$ cat config.mk
export PLATFORM = asap7
export DESIGN_NAME = mdio_peripheral
export DESIGN_NICKNAME = d
export VERILOG_FILES = /design/src/rtl/mdio_peripheral.sv
export SDC_FILE = /design/constraint.sdc
export NUM_CORES = 1
export LEC_CHECK = 0
export ABC_AREA = 1
export BUFFER_PORTS_ARGS = -buffer_cell BUFx2_ASAP7_75t_R
export CORE_UTILIZATION = 59
export CORNER = TC
export CTS_CLUSTER_DIAMETER = 8
export DETAILED_ROUTE_END_ITERATION = 16
export GPL_TIMING_DRIVEN = 0
export PLACE_DENSITY_LB_ADDON = 0.08
export SYNTH_ARGS = -nofsm -noshare
export SYNTH_HDL_FRONTEND = slang
export SYNTH_SLANG_ARGS = --single-unit
$ cat constraint.sdc
# times in ps, capacitances in fF
create_clock -name CLK -period 341 [get_ports CLK]
set_input_delay 68.2 -clock CLK [delete_from_list [all_inputs] [get_ports CLK]]
set_output_delay 68.2 -clock CLK [all_outputs]
set_load 2 [all_outputs]
$ cat src/rtl/mdio_peripheral.sv
// mdio_peripheral: MDIO (clause 22) management peripheral that oversamples MDC on the system clock,
// decodes read/write frames addressed to PHY_ADDR and drives read data back on MDIO_IN.
module mdio_peripheral #(
    parameter logic [4:0] PHY_ADDR = 5'd0,
    parameter bit         MDC_SYNC = 1'b1
) (
    input  logic        CLK,
    input  logic        RESET,
    input  logic        MDC,
    input  logic        MDIO_OUT,
    input  logic        MDIO_OE,
    output logic        MDIO_IN,
    output logic        MDIO_IN_OE,
    output logic [4:0]  ADDR,
    output logic [15:0] WR_DATA,
    output logic        WR_STB,
    input  logic [15:0] RD_DATA,
    output logic        MDIO_DONE
);
    typedef enum logic [3:0] {IDLE, START, OPCODE, PHYADR, REGADR, TURN, WDATA, RDATA, SKIP} state_t;
    state_t state, next;
    logic [2:0] q0, q1, s;
    logic mdc_prev, rise, fall, d, oe, rd, wr_fire;
    logic [4:0] cnt;
    logic [14:0] sr;
    logic [15:0] rd_sr;
    // MDC, MDIO_OUT and MDIO_OE share one synchronizer so data stays aligned with the sampled edge
    assign s = MDC_SYNC ? q1 : q0;
    assign rise = s[2] & ~mdc_prev;
    assign fall = ~s[2] & mdc_prev;
    assign d = s[1];
    assign oe = s[0];
    assign wr_fire = rise && oe && state == WDATA && cnt == 5'd31;
    always_ff @(posedge CLK or posedge RESET) begin
        if (RESET) begin
            q0 <= '0;
            q1 <= '0;
            mdc_prev <= 1'b0;
            state <= IDLE;
        end else begin
            q0 <= {MDC, MDIO_OUT, MDIO_OE};
            q1 <= q0;
            mdc_prev <= s[2];
            state <= next;
        end
    end
    // cnt holds the index of the frame bit the next rise will sample
    always_comb begin
        next = state;
        if (rise) begin
            case (state)
                IDLE:    next = (oe && !d) ? START : IDLE;
                START:   next = !oe ? IDLE : d ? OPCODE : SKIP;
                OPCODE:  next = !oe ? IDLE : cnt != 5'd3 ? OPCODE : (sr[0] ^ d) ? PHYADR : SKIP;
                PHYADR:  next = !oe ? IDLE : cnt != 5'd8 ? PHYADR : ({sr[3:0], d} == PHY_ADDR) ? REGADR : SKIP;
                REGADR:  next = !oe ? IDLE : cnt == 5'd13 ? TURN : REGADR;
                TURN:    next = cnt == 5'd15 ? (rd ? RDATA : WDATA) : TURN;
                WDATA:   next = (!oe || cnt == 5'd31) ? IDLE : WDATA;
                default: next = cnt == 5'd31 ? IDLE : state;
            endcase
        end
    end
    always_ff @(posedge CLK or posedge RESET) begin
        if (RESET) begin
            cnt <= '0;
            sr <= '0;
            rd <= 1'b0;
            rd_sr <= '0;
            ADDR <= '0;
            WR_DATA <= '0;
            WR_STB <= 1'b0;
            MDIO_DONE <= 1'b0;
            MDIO_IN <= 1'b0;
            MDIO_IN_OE <= 1'b0;
        end else begin
            cnt <= (next == IDLE) ? 5'd0 : rise ? cnt + 5'd1 : cnt;
            sr <= rise ? {sr[13:0], d} : sr;
            rd <= (rise && state == OPCODE && cnt == 5'd3) ? sr[0] : rd;
            ADDR <= (state == REGADR && next == TURN) ? {sr[3:0], d} : ADDR;
            WR_STB <= wr_fire;
            WR_DATA <= wr_fire ? {sr, d} : WR_DATA;
            MDIO_DONE <= wr_fire || (rise && state == RDATA && cnt == 5'd31);
            rd_sr <= (rise && state == TURN && rd && cnt == 5'd15) ? RD_DATA :
                     (fall && state == RDATA) ? {rd_sr[14:0], 1'b0} : rd_sr;
            MDIO_IN <= (fall && state == RDATA) ? rd_sr[15] : (next == IDLE) ? 1'b0 : MDIO_IN;
            MDIO_IN_OE <= (fall && state == TURN && rd && cnt == 5'd15) ? 1'b1 :
                          (next == IDLE) ? 1'b0 : MDIO_IN_OE;
        end
    end
endmodule

==> results of run 1 <==
## cells in the final DEF (no fill, tap or decap), types with 3 or more instances in the layout
| cell | instances |
|---|---|
| AND2x2 | 8 |
| AND3x1 | 14 |
| AO21x1 | 48 |
| AO22x1 | 8 |
| AO22x2 | 8 |
| AOI21x1 | 10 |
| BUFx2 | 68 |
| BUFx3 | 5 |
| DFFASRHQNx1 | 73 |
| INVx1 | 67 |
| INVx2 | 7 |
| INVx4 | 3 |
| NAND2x1 | 28 |
| NAND3x1 | 6 |
| NOR2x1 | 38 |
| NOR2x2 | 5 |
| OA21x2 | 6 |
| OAI21x1 | 21 |
| OR4x1 | 16 |
| TIEHIx1 | 73 |
| XOR2x2 | 5 |
## worst min-delay path by stage
| stage | start | to | slack, ps | cells after the start |
|---|---|---|---|---|
| after floorplan | q0[0] | q1[0] | 47 | 1 |
| after global placement | q0[1] | q1[1] | 47 | 1 |
| after detailed placement | q0[1] | q1[1] | 47 | 1 |
| after CTS | MDIO_OUT | q0[1] | 15 | 2 |
| after global routing | MDIO_OE | q0[0] | 11 | 2 |
| final | MDIO_OE | q0[0] | 17 | 2 |
## routing by layer
layer	vias up	global-route usage [%]	routed length [um]
M7	-	0	0
M6	0	0	0
M5	0	2.50	27
M4	29	2.32	81
M3	185	17.4	443
M2	2025	18.7	340
M1	1450	-	-
## layout make-up
cell class | instances | area (um2)
timing repair buffer | 50 | 4.05
inverter | 76 | 3.50
fill | 487 | 24.8
buffer | 17 | 1.43
tap | 70 | 2.04
clock inverter | 3 | 0.248
tie | 73 | 3.19
clock buffer | 13 | 1.31
sequential | 73 | 27.7
multi-input combinational | 225 | 23.1
## worst register-to-register path: cells and delay by family (launching register included)
kind,cells,stage delay (ps)
AOI/OAI and AO/OA,1,29
buffers and inverters,3,65
DFF,1,79
and+or+nand+nor,5,132
## synthesized netlist by cell type (all sizes together)
cell type  number
AND2            8
AND3           15
AO21           48
AO22           16
AOI21          10
BUF            17
DFFASRHQN      73
INV            76
NAND2          29
NAND3           6
NOR2           43
NOR3            2
OA21            6
OAI21          21
OR4            16
TIEHI           1
XOR2            5
## logic make-up after synthesis
family,after synthesis,share of synthesized area (%)
compound gates,101,19.1
flops,73,49.6
simple gates,119,21.0
xor+xnor,5,1.44
buf+inv,93,8.81
other cells,1,0.0784
## report_power, final
group	switching, mW	total, mW	internal, mW
Clock	0.0880	0.155	0.0674
Sequential	0.0198	0.196	0.176
Combinational	0.0656	0.101	0.0354
Total	0.173	0.452	0.279
## sequential cells by signal (all words and copies together), names as in the netlist
register / flops
WR_DATA: 16
state: 4
cnt: 5
MDIO_IN_OE: 1
WR_STB: 1
sr: 15
MDIO_DONE: 1
mdc_prev: 1
MDIO_IN: 1
rd_sr: 16
q1: 3
ADDR: 5
q0: 3
rd: 1
## through the flow
stage	area (um2)	utilization (%)	std cells	setup slack, ps
final	66.6	72.9	600	21.2
after detailed placement	64.8	70.9	581	26.3
after global routing	66.6	72.9	600	8.29
after global placement	64.2	70.3	579	23.3
after CTS	66.6	72.9	600	21.4
after floorplan	58.9	-	464	50.0
## timing repair
action | in CTS | in global routing
hold buffers | 3 | 0
gates resized for setup | 0 | 0
hold endpoints to repair | 3 | 0
==> metrics.log, run 1 <==
INFO  metric outcome = finished, final reports clean
INFO  metric gr-total-overflow = 0
INFO  metric critPathLaunch = state[3]
INFO  metric timing.final.max_slew_violations = 0
INFO  metric clockRootBuffer = BUFx2
INFO  metric ctsHtreeMaxLevel = 3
INFO  metric antenna-diode-count = 0
INFO  metric worst_ep_required_time = ~390 ps
INFO  metric routed_wirelength_normalized_by_instance_count = around 1.5 um
INFO  metric synth_seq_area_share = between 40% and 50%
INFO  metric fmax = between 3 and 4 GHz
INFO  metric cts_tree = done
INFO  metric cp.buffers_inverters = 3
INFO  metric synth.top_cells.by_area = DFFASRHQNx1, AO21x1, NOR2x1, INVx1, NAND2x1
INFO  metric floorplan.die.height = between 10 and 15 um
INFO  metric vdd_drop_max = between 2 and 3 mV
INFO  metric crit_path_max_incr_delay = a little under 80 ps
INFO  metric fin_crit_sh = between 90 and 100%
INFO  metric floorplan.initialDensity = about three fifths
INFO  metric overall_fraction_of_global_route_tracks_in_use = ~8.4%
INFO  metric cts_buffers = 9
INFO  metric timing.final.setup_violations = 0
INFO  metric worst-slew-pin-transition = ~120 ps
INFO  metric netlist_instances = 392
INFO  metric num_ports = between 40 and 50
INFO  metric average_footprint_of_a_synthesized_cell = between 0.1 and 0.15 um2
INFO  metric final_nets = 546
INFO  metric placementRows = 35
INFO  metric syn2layout_area_growth = 19.4%
INFO  metric ys_types = 27
INFO  metric crit_path_end = rd_sr[1]
INFO  metric cts.path.max_buffers = 2
INFO  metric max-slew-margin-rel = 63.1%
INFO  metric first_iter_violations = 74
INFO  metric drive_gt1_share = between 20% and 30%
INFO  metric pin_count_of_the_biggest_net_entering_global_routing = 33
INFO  metric route.final.wire_length = just under 900 um
INFO  metric timing.reg2reg.setup_slack = 21 ps
INFO  metric holdWs = 16.8 ps
INFO  metric cts.sink_count = 73
INFO  metric synth_largest_type_area_fraction = between 40 and 50%
INFO  metric synth_seq_cells = 73
INFO  metric floorplan.die.width = approximately 12 um
INFO  metric regToRegEndpoint = rd_sr[1]
INFO  metric total_power = around 450 uW
INFO  metric design.die.area = ~140 um2
INFO  metric core_area = ~90 um2
INFO  metric post-route-drc-count = 0
INFO  metric p_leak = between 40 and 50 nW
INFO  metric setup_repair_after_global_routing_missed_its_margin = false
INFO  metric vias_per_cell = 6.15
INFO  metric timing.rr.start = state[3]
INFO  metric cp_data_arrival_time = about 370 ps
INFO  metric port_buffers = between 40 and 50
INFO  metric drv_cap = 0
INFO  metric synthDominantAreaCellType = DFFASRHQNx1
INFO  metric vias_after_detailed_routing = around 3700
INFO  metric crit_path_end_kind = register
INFO  metric mappedNetlistArea = ~56 um2
INFO  metric critPathLaunchType = register
INFO  metric hp-class = in -> reg
INFO  metric dp_hpwl = between 600 and 700 um
INFO  metric path_max_fanout = 10
INFO  metric clock_skew = between 6 and 7 ps
INFO  metric synth-warning-count = 1
INFO  metric source_to_sink_clock_delay_at_the_later_pin_of_the_worst_skew_pair = ~63 ps
INFO  metric firstDrtPassIters = 3
INFO  metric setup_total_negative_slack = 0 ps
INFO  metric hold_violations = 0
INFO  metric grt_pass1_vias = approximately 3600
INFO  metric pwr_cell_area = around 6800 nW/um2
INFO  metric clk_pin_slew_worst_setup_hold_paths = around 34 ps
INFO  metric path_class = reg -> reg
INFO  metric critical_path.top_delay_family = simple AND/OR/NAND/NOR gates
INFO  metric detail-route-antenna-nets = 0
INFO  metric cp.depth = 9
INFO  metric cp_slowest_cell = DFFASRHQNx1
INFO  metric crit_chain = INVx2 > NOR2x1 > NAND2x1 > INVx1 > AND2x2 > AND3x4 > NOR2x2 > BUFx3 > AO22x1
INFO  metric grt_first_pass_wirelength = around 1500 um
INFO  metric layout_min_cycle_time = 320 ps
INFO  metric place_congestion = about 0.53
INFO  metric reg2regPathDepth = 9
INFO  metric post-cts-setup-buffer-count = 0
No activity file was read; power rests on OpenSTA's default activity.
==> inputs of run 2 (changes only) <==
--- a/config.mk
+++ b/config.mk
@@ -5,7 +5,6 @@
 export SDC_FILE = /design/constraint.sdc
 export NUM_CORES = 1
 export LEC_CHECK = 0
-export ABC_AREA = 1
 export BUFFER_PORTS_ARGS = -buffer_cell BUFx2_ASAP7_75t_R
 export CORE_UTILIZATION = 59
 export CORNER = TC
==> run 2 against run 1 <==
Against the previous run: the run now ends with negative setup slack unresolved; fmax is 7.3% lower; sequential power is 16% higher; combinational power up 84%; sequential cell count did not move; worst setup slack got worse by 25 ps; critical path depth fell by 1; synthesized area decreased by 4.5%; sequential share of layout area increased by 0.49 points; largest power group unchanged.
==> metrics.log, run 2 <==
INFO  metric outcome = finished, violations left
INFO  metric violations = negative setup slack
INFO  metric power_frac_clock = 25.6% (-8.8 points)
INFO  metric swShare = 38.2% (-0.20 points)
INFO  metric syn2layout_area_growth = 23.6%
INFO  metric multiInputGateArea = 21.5 um2 (-6.9%)
INFO  metric max-slew-margin-rel = 77.8% (+15 points)
INFO  metric dp_hpwl = 672 um (-2.9%)
INFO  metric internal_power = 344 uW (+23%)
INFO  metric routed_wirelength_normalized_by_instance_count = 1.62 um (+9.3%)
INFO  metric ctsHtreeMaxLevel = 3 (unchanged)
INFO  metric route.final.wire_length = 931 um (+4.4%)
INFO  metric layout_min_cycle_time = 345 ps (+25.2 ps)
INFO  metric synth-warning-count = 1 (unchanged)
INFO  metric p_leak = 51.8 nW (+6.3%)
INFO  metric synthDominantAreaCellType = DFFASRHQNx1
INFO  metric m4_length = 102 um (+26%)
INFO  metric grt_first_pass_wirelength = 1550 um (+1.0%)
INFO  metric synth_largest_type_area_fraction = 52.0% (+2.3 points)
INFO  metric topRoutingLayerUsed = M5
INFO  metric core_area = 86.8 um2 (-5.0%)
INFO  metric p_sw = 212 uW (+22%)
INFO  metric worst-slew-pin-transition = 71.2 ps (-46.9 ps)
INFO  metric clk_pin_slew_worst_setup_hold_paths = 41 ps (+7 ps)
INFO  metric total_power = 556 uW (+23%)
INFO  metric pin_count_of_the_biggest_net_entering_global_routing = 34 (+3.0%)
INFO  metric path_class = reg -> reg
INFO  metric top_regs = WR_DATA x16, rd_sr x16, sr x15
INFO  metric critPathLaunchType = register
INFO  metric grt_pass1_vias = 3438 (-3.4%)
INFO  metric hold_violations = 0 (unchanged)
INFO  metric m3_length = 444 um (+0.23%)
INFO  metric average_footprint_of_a_synthesized_cell = 0.152 um2 (+6.7%)
INFO  metric combPwrFrac = 33.4% (+11 points)
INFO  metric setup_repair_after_global_routing_missed_its_margin = true
INFO  metric cts.sink_count = 73 (unchanged)
INFO  metric cp_data_arrival_time = 408 ps (+42 ps)
INFO  metric source_to_sink_clock_delay_at_the_later_pin_of_the_worst_skew_pair = 67 ps (+4 ps)
INFO  metric final_nets = 521 (-4.6%)
INFO  metric vias_after_detailed_routing = 3671 (-0.49%)
INFO  metric detail-route-antenna-nets = 0 (unchanged)
INFO  metric fmax = 2.90 GHz (-7.3%)
INFO  metric timing.final.max_slew_violations = 0 (unchanged)
INFO  metric antenna-diode-count = 0 (unchanged)
INFO  metric gr-total-overflow = 0 (unchanged)
INFO  metric firstDrtPassIters = 6 (+3)
INFO  metric clockRootBuffer = BUFx2
INFO  metric floorplan.die.width = 11.5 um (-1.9%)
INFO  metric cts_buffers = 9 (unchanged)
INFO  metric netlist_instances = 351 (-10%)
INFO  metric final_cells = 573 (-4.5%)
INFO  metric place_congestion = 0.656 (+25%)
INFO  metric asyncSetResetFlopFracSynth = 100% (unchanged)
INFO  metric most-common-layout-cells = DFFASRHQNx1, TIEHIx1, BUFx2
INFO  metric port_buffers = 45 (unchanged)
INFO  metric cts.path.max_buffers = 2 (unchanged)
INFO  metric dominantRegCellSynth = DFFASRHQNx1
INFO  metric drive_gt1_share = 33.1% (+9.3 points)
INFO  metric vdd_drop_max = 3.49 mV (+33%)
INFO  metric overall_fraction_of_global_route_tracks_in_use = 8.78% (+0.41 points)
INFO  metric placementRows = 34 (-2.9%)
INFO  metric design.die.area = 132 um2 (-3.7%)
INFO  metric worst_slack_at_placement = -26.0 ps (-52.3 ps)
INFO  metric post-route-drc-count = 0 (unchanged)
INFO  metric mappedNetlistArea = 53.3 um2 (-4.5%)
INFO  metric floorplan.die.height = 11.5 um (-1.9%)
INFO  metric drv_cap = 0 (unchanged)
INFO  metric first_iter_violations = 115 (+55%)
INFO  metric crit_path_end_kind = register
INFO  metric synth_seq_area_share = 52.0% (+2.3 points)
INFO  metric synth_commonest_cells = DFFASRHQNx1, INVx1, AND3x1
INFO  metric clock_skew = 7.78 ps (+1.39 ps)
INFO  metric sequentialPowerShare = 41.0% (-2.3 points)
INFO  metric regArea = 27.7 um2 (unchanged)
INFO  metric vias_per_cell = 6.41 (+4.2%)
INFO  metric timing.final.setup_violations = 2 (+2)
INFO  metric setup_slack = -4.02 ps (-25.2 ps)
INFO  metric fillerInstances = 422 (-13%)
INFO  metric path_max_fanout = 7 (-3)
INFO  metric m2Wirelength = 348 um (+2.4%)
INFO  metric fin_crit_sh = 101% (+7.4 points)
INFO  metric worst_ep_required_time = 404 ps (+17 ps)
INFO  metric dpl.cell_count = 538 (-7.4%)
INFO  metric synth.top_cells.by_area = DFFASRHQNx1, AOI211x1, AND3x1, AND2x2, AOI21x1
INFO  metric ys_types = 34 (+26%)
INFO  metric timing.rr.start = cnt[2]
INFO  metric post-synth-top-count-cell = DFFASRHQNx1
INFO  metric critPathLaunch = cnt[2]
INFO  metric num_ports = 46 (unchanged)
INFO  metric hp-class = in -> async
INFO  metric cts_tree = done
INFO  metric setup_total_negative_slack = -5.00 ps (-5.00 ps)
INFO  metric synth_seq_cells = 73 (unchanged)
INFO  metric pwr_cell_area = 8440 nW/um2 (+24%)
INFO  metric floorplan.initialDensity = 61.4% (+0.34 points)
[run 2: cell count changes after synthesis, moves of 14 or more]
| cell | previous run | this run |
|---|---|---|
| OAI21x1 | 21 | 1 |
| AO21x1 | 48 | 23 |
| NOR2x1 | 38 | 4 |
| INVx1 | 68 | 47 |
| AND2x2 | 8 | 26 |
| AOI211x1 | 0 | 15 |
| AND3x1 | 14 | 28 |
| OA21x2 | 6 | 21 |
[run 2: what timing repair did]
item,in CTS,in global routing
setup buffers,8,8
gates resized for setup,7,8
endpoints found under the hold margin,3,0
pin swaps,7,2
setup endpoints to repair,28,38
hold buffers,3,0
[run 2: power groups by stage]
| stage | clock [mW] | sequential (mW) | combinational (mW) |
|---|---|---|---|
| 5_1_grt | 0.149 | 0.229 | 0.193 |
| 2_1_floorplan | 0 | 0.234 | 0.129 |
| 4_1_cts | 0.143 | 0.227 | 0.167 |
| 6_report | 0.142 | 0.228 | 0.186 |
| 3_3_place_gp | 0 | 0.238 | 0.144 |
| 3_5_place_dp | 0 | 0.238 | 0.148 |
[run 2: worst paths after layout]
check	end	slack, ps	cells after the start
worst max-delay path	MDIO_IN	-4	8
worst min-delay path	sr[11]	6	2
worst max register to register	MDIO_IN	-4	8
worst min register to register	q1[0]	40	1
max in group asynchronous	ADDR[1]	255	3
min in group CLK	rd_sr[6]	15	2
[run 2: area by class of cell]
| cell class | count | share of cell area [%] |
|---|---|---|
| Sequential cell | 73 | 42.0 |
| Multi-Input combinational cell | 206 | 32.7 |
| Timing Repair Buffer | 66 | 8.60 |
| Tie cell | 73 | 4.85 |
| Buffer | 23 | 3.39 |
| Inverter | 48 | 3.28 |
| Tap cell | 68 | 3.01 |
| Clock buffer | 11 | 1.37 |
| Clock inverter | 5 | 0.731 |
[run 2: cell families (layout without fill, tap and decap cells)]
| logic type | count (synthesis) | count (layout) | synth area share (%) |
|---|---|---|---|
| simple gates | 118 | 118 | 20.9 |
| compound gates | 85 | 85 | 18.5 |
| flops | 73 | 73 | 52.0 |
| buf+inv | 71 | 153 | 7.64 |
| xor+xnor | 3 | 3 | 0.903 |
| other cells | 1 | 73 | 0.0821 |
[run 2: per-stage QoR]
step                hold WS [ps]  area [um2]  utilization (%)
finish                      6.22        65.8             75.9
global route                2.42        65.8             75.9
CTS                         6.51        64.8             74.7
detailed placement          47.3        62.3             71.8
global placement            47.5        61.7             71.1
floorplan                   46.6        56.4                -
[run 2: worst max-delay path, cell delays in order (launching register included)]
cell	delay (ps)
DFFASRHQNx1	68
BUFx6f	24
OR3x1	34
OR3x1	34
AO32x1	32
OR4x1	41
AND2x4	21
OR4x2	54
AO22x2	32
[run 2: per-layer routing]
metal  track usage (%)  vias to the layer above
M1                   -                     1412
M2                20.5                     1978
M3                16.3                      242
M4                3.11                       39
M5                3.83                        0
M6                   0                        0
M7                   0                        -
==> inputs of run 3 (changes only) <==
--- a/config.mk
+++ b/config.mk
@@ -5,7 +5,8 @@
 export SDC_FILE = /design/constraint.sdc
 export NUM_CORES = 1
 export LEC_CHECK = 0
-export BUFFER_PORTS_ARGS = -buffer_cell BUFx2_ASAP7_75t_R
+export BUFFER_PORTS_ARGS = -buffer_cell BUFx4_ASAP7_75t_R
+export CORE_MARGIN = 2.5
 export CORE_UTILIZATION = 59
 export CORNER = TC
 export CTS_CLUSTER_DIAMETER = 8
==> run 3 against run 2 <==
Against the previous run: the flow still finishes with violations (negative setup slack); register-to-register slack lost 7 ps; routed wire length up 8.1%; core utilization up 0.96 points; power down 0.80%; combinational power is essentially flat; global-route usage shrank 2.9 points; sequential share of layout area decreased by 0.52 points; via count increased by 1.4%.
==> metrics.log, run 3 (same netlist as run 2, synthesis figures left out) <==
INFO  metric cts.path.max_buffers = 2 (unchanged)
INFO  metric firstDrtPassIters = 6 (unchanged)
INFO  metric overall_fraction_of_global_route_tracks_in_use = 5.83% (-2.9 points)
INFO  metric drv_cap = 0 (unchanged)
INFO  metric design.die.area = 210 um2 (+59%)
INFO  metric first_iter_violations = 189 (+64%)
INFO  metric dp_hpwl = 748 um (+11%)
INFO  metric port_buffers = 45 (unchanged)
INFO  metric grt_busiest_layer = M2
INFO  metric antenna-diode-count = 0 (unchanged)
INFO  metric fin_crit_sh = 103% (+2.1 points)
INFO  metric syn2layout_area_growth = 25.1%
INFO  metric max-slew-margin-rel = 79.0% (+1.2 points)
INFO  metric regArea = 27.7 um2 (unchanged)
INFO  metric setup_repair_after_global_routing_missed_its_margin = true
INFO  metric cts_tree = done
INFO  metric floorplan.die.height = 14.5 um (+26%)
INFO  metric core_area = 86.8 um2 (unchanged)
INFO  metric gr-usage-m2 = 13.3% (-7.2 points)
INFO  metric hold_violations = 0 (unchanged)
INFO  metric worst_ep_required_time = 402 ps (-3 ps)
INFO  metric crit_chain = OR3x1 > OR3x1 > AO32x1 > OR4x1 > AND2x4 > OR4x2 > AO22x2
INFO  metric grt_pass1_vias = 3364 (-2.2%)
INFO  metric grt_first_pass_wirelength = 1640 um (+5.7%)
INFO  metric crit_path_max_incr_delay = 84 ps (+16 ps)
INFO  metric place_congestion = 0.610 (-7.1%)
INFO  metric clk_pin_slew_worst_setup_hold_paths = 35 ps (-6 ps)
INFO  metric top_regs = WR_DATA x16, rd_sr x16, sr x15
INFO  metric final_nets = 517 (-0.77%)
INFO  metric hp-class = in -> reg
INFO  metric clock_skew = 6.90 ps (-0.882 ps)
INFO  metric vias_after_detailed_routing = 3721 (+1.4%)
INFO  metric grt_util_m3 = 10.9% (-5.4 points)
INFO  metric ctsHtreeMaxLevel = 3 (unchanged)
INFO  metric post_dp_cell_area = 63.6 um2 (+2.1%)
INFO  metric cts.sink_count = 73 (unchanged)
INFO  metric path_max_fanout = 7 (unchanged)
INFO  metric timing.final.setup_violations = 4 (+2)
INFO  metric cp_data_arrival_time = 413 ps (+4 ps)
INFO  metric vias_per_cell = 6.54 (+2.1%)
INFO  metric pwr_cell_area = 8270 nW/um2 (-2.0%)
INFO  metric detail-route-antenna-nets = 0 (unchanged)
INFO  metric cell_area_after_layout = 66.6 um2 (+1.3%)
INFO  metric crit_path_end = MDIO_IN
INFO  metric m4_usage = 2.66% (-0.45 points)
INFO  metric critPathLaunchType = register
INFO  metric most-common-layout-cells = DFFASRHQNx1, TIEHIx1, INVx1
INFO  metric route.final.wire_length = 1010 um (+8.1%)
INFO  metric p_leak = 54.5 nW (+5.1%)
INFO  metric pin_count_of_the_biggest_net_entering_global_routing = 32 (-5.9%)
INFO  metric timing.rr.start = cnt[3]
INFO  metric post-route-drc-count = 0 (unchanged)
INFO  metric violations = negative setup slack
INFO  metric crit_path_frequent_cell = OR3x1
INFO  metric layout_min_cycle_time = 352 ps (+7.00 ps)
INFO  metric critPathLaunch = cnt[3]
INFO  metric cts_buffers = 9 (unchanged)
INFO  metric worst-slew-pin-transition = 67.3 ps (-3.82 ps)
INFO  metric timing.final.max_slew_violations = 0 (unchanged)
INFO  metric worst_slack_at_placement = -25.4 ps (+0.641 ps)
INFO  metric cts.hold.buffers_added = 0 (-3)
INFO  metric routed_wirelength_normalized_by_instance_count = 1.77 um (+8.8%)
INFO  metric gr-total-overflow = 0 (unchanged)
INFO  metric timing.reg2reg.setup_slack = -11 ps (-7 ps)
INFO  metric drive_gt1_share = 32.3% (-0.73 points)
INFO  metric cp_slowest_cell = DFFASRHQNx1
INFO  metric multiInputGateArea = 21.5 um2 (unchanged)
INFO  metric clockRootBuffer = BUFx2
INFO  metric source_to_sink_clock_delay_at_the_later_pin_of_the_worst_skew_pair = 66 ps (about the same)
INFO  metric regToRegEndpoint = MDIO_IN
INFO  metric fmax = 2.84 GHz (-2.0%)
INFO  metric num_ports = 46 (unchanged)
INFO  metric reg2regPathDepth = 7 (-1)
INFO  metric vdd_drop_max = 3.18 mV (-8.8%)
INFO  metric floorplan.die.width = 14.5 um (+26%)
INFO  metric total_power = 551 uW (-0.80%)
INFO  metric floorplan.initialDensity = 61.4% (unchanged)
INFO  metric outcome = finished, violations left
INFO  metric path_class = reg -> reg
INFO  metric fillerInstances = 411 (-2.6%)
INFO  metric setup_slack = -11.0 ps (-7.00 ps)
INFO  metric placementRows = 34 (unchanged)
INFO  metric crit_path_end_kind = register
[run 3: report_power, final]
part	total (mW)	internal [mW]	switching (mW)
clock	0.139	0.0498	0.0897
sequential	0.228	0.204	0.0241
combinational	0.184	0.0915	0.0921
total	0.551	0.345	0.206
[run 3: how the worst min path moves through the flow]
stage | from | depth (start not counted) | endpoint
6_report | MDC | 1 | q0[2]
5_1_grt | MDIO_OUT | 1 | q0[1]
4_1_cts | MDC | 1 | q0[2]
3_5_place_dp | q0[0] | 1 | q1[0]
3_3_place_gp | q0[0] | 1 | q1[0]
2_1_floorplan | q0[0] | 1 | q1[0]
[run 3: timing repair]
item                       4_1_cts  5_1_grt
resized for setup                6        6
setup endpoints to repair       37       38
setup buffers                    7        8
pin swaps                        1        3
[run 3: critical path, delay by kind of cell, from the launching register on]
| family | cells | cell delay (ps) |
|---|---|---|
| AO/OA/AOI/OAI | 2 | 67 |
| flip-flops | 1 | 84 |
| AND/OR/NAND/NOR | 5 | 197 |
[run 3: stage by stage]
stage,utilization [%],setup TNS (ps),hold slack [ps],std cells
after floorplan,-,0,46.6,423
after CTS,75.8,-4.28,5.17,561
after global routing,76.8,-51.0,0.0762,569
final,76.8,-17.9,6.40,569
after detailed placement,73.4,-437,46.9,538
after global placement,72.6,-412,47.3,536
[run 3: cell type report]
cell class	instances	area share [%]
buffer	23	3.28
clock buffer	12	1.51
clock inverter	4	0.481
inverter	48	3.22
multi-input combinational	206	32.3
sequential	73	41.5
tap	68	2.98
tie	73	4.79
timing repair buffer	62	9.91
[run 3: per-layer routing]
metal,wire length (um),part of all wire [%]
M7,3,0.30
M6,0,0
M5,30,3.0
M4,141,14
M3,493,49
M2,338,34
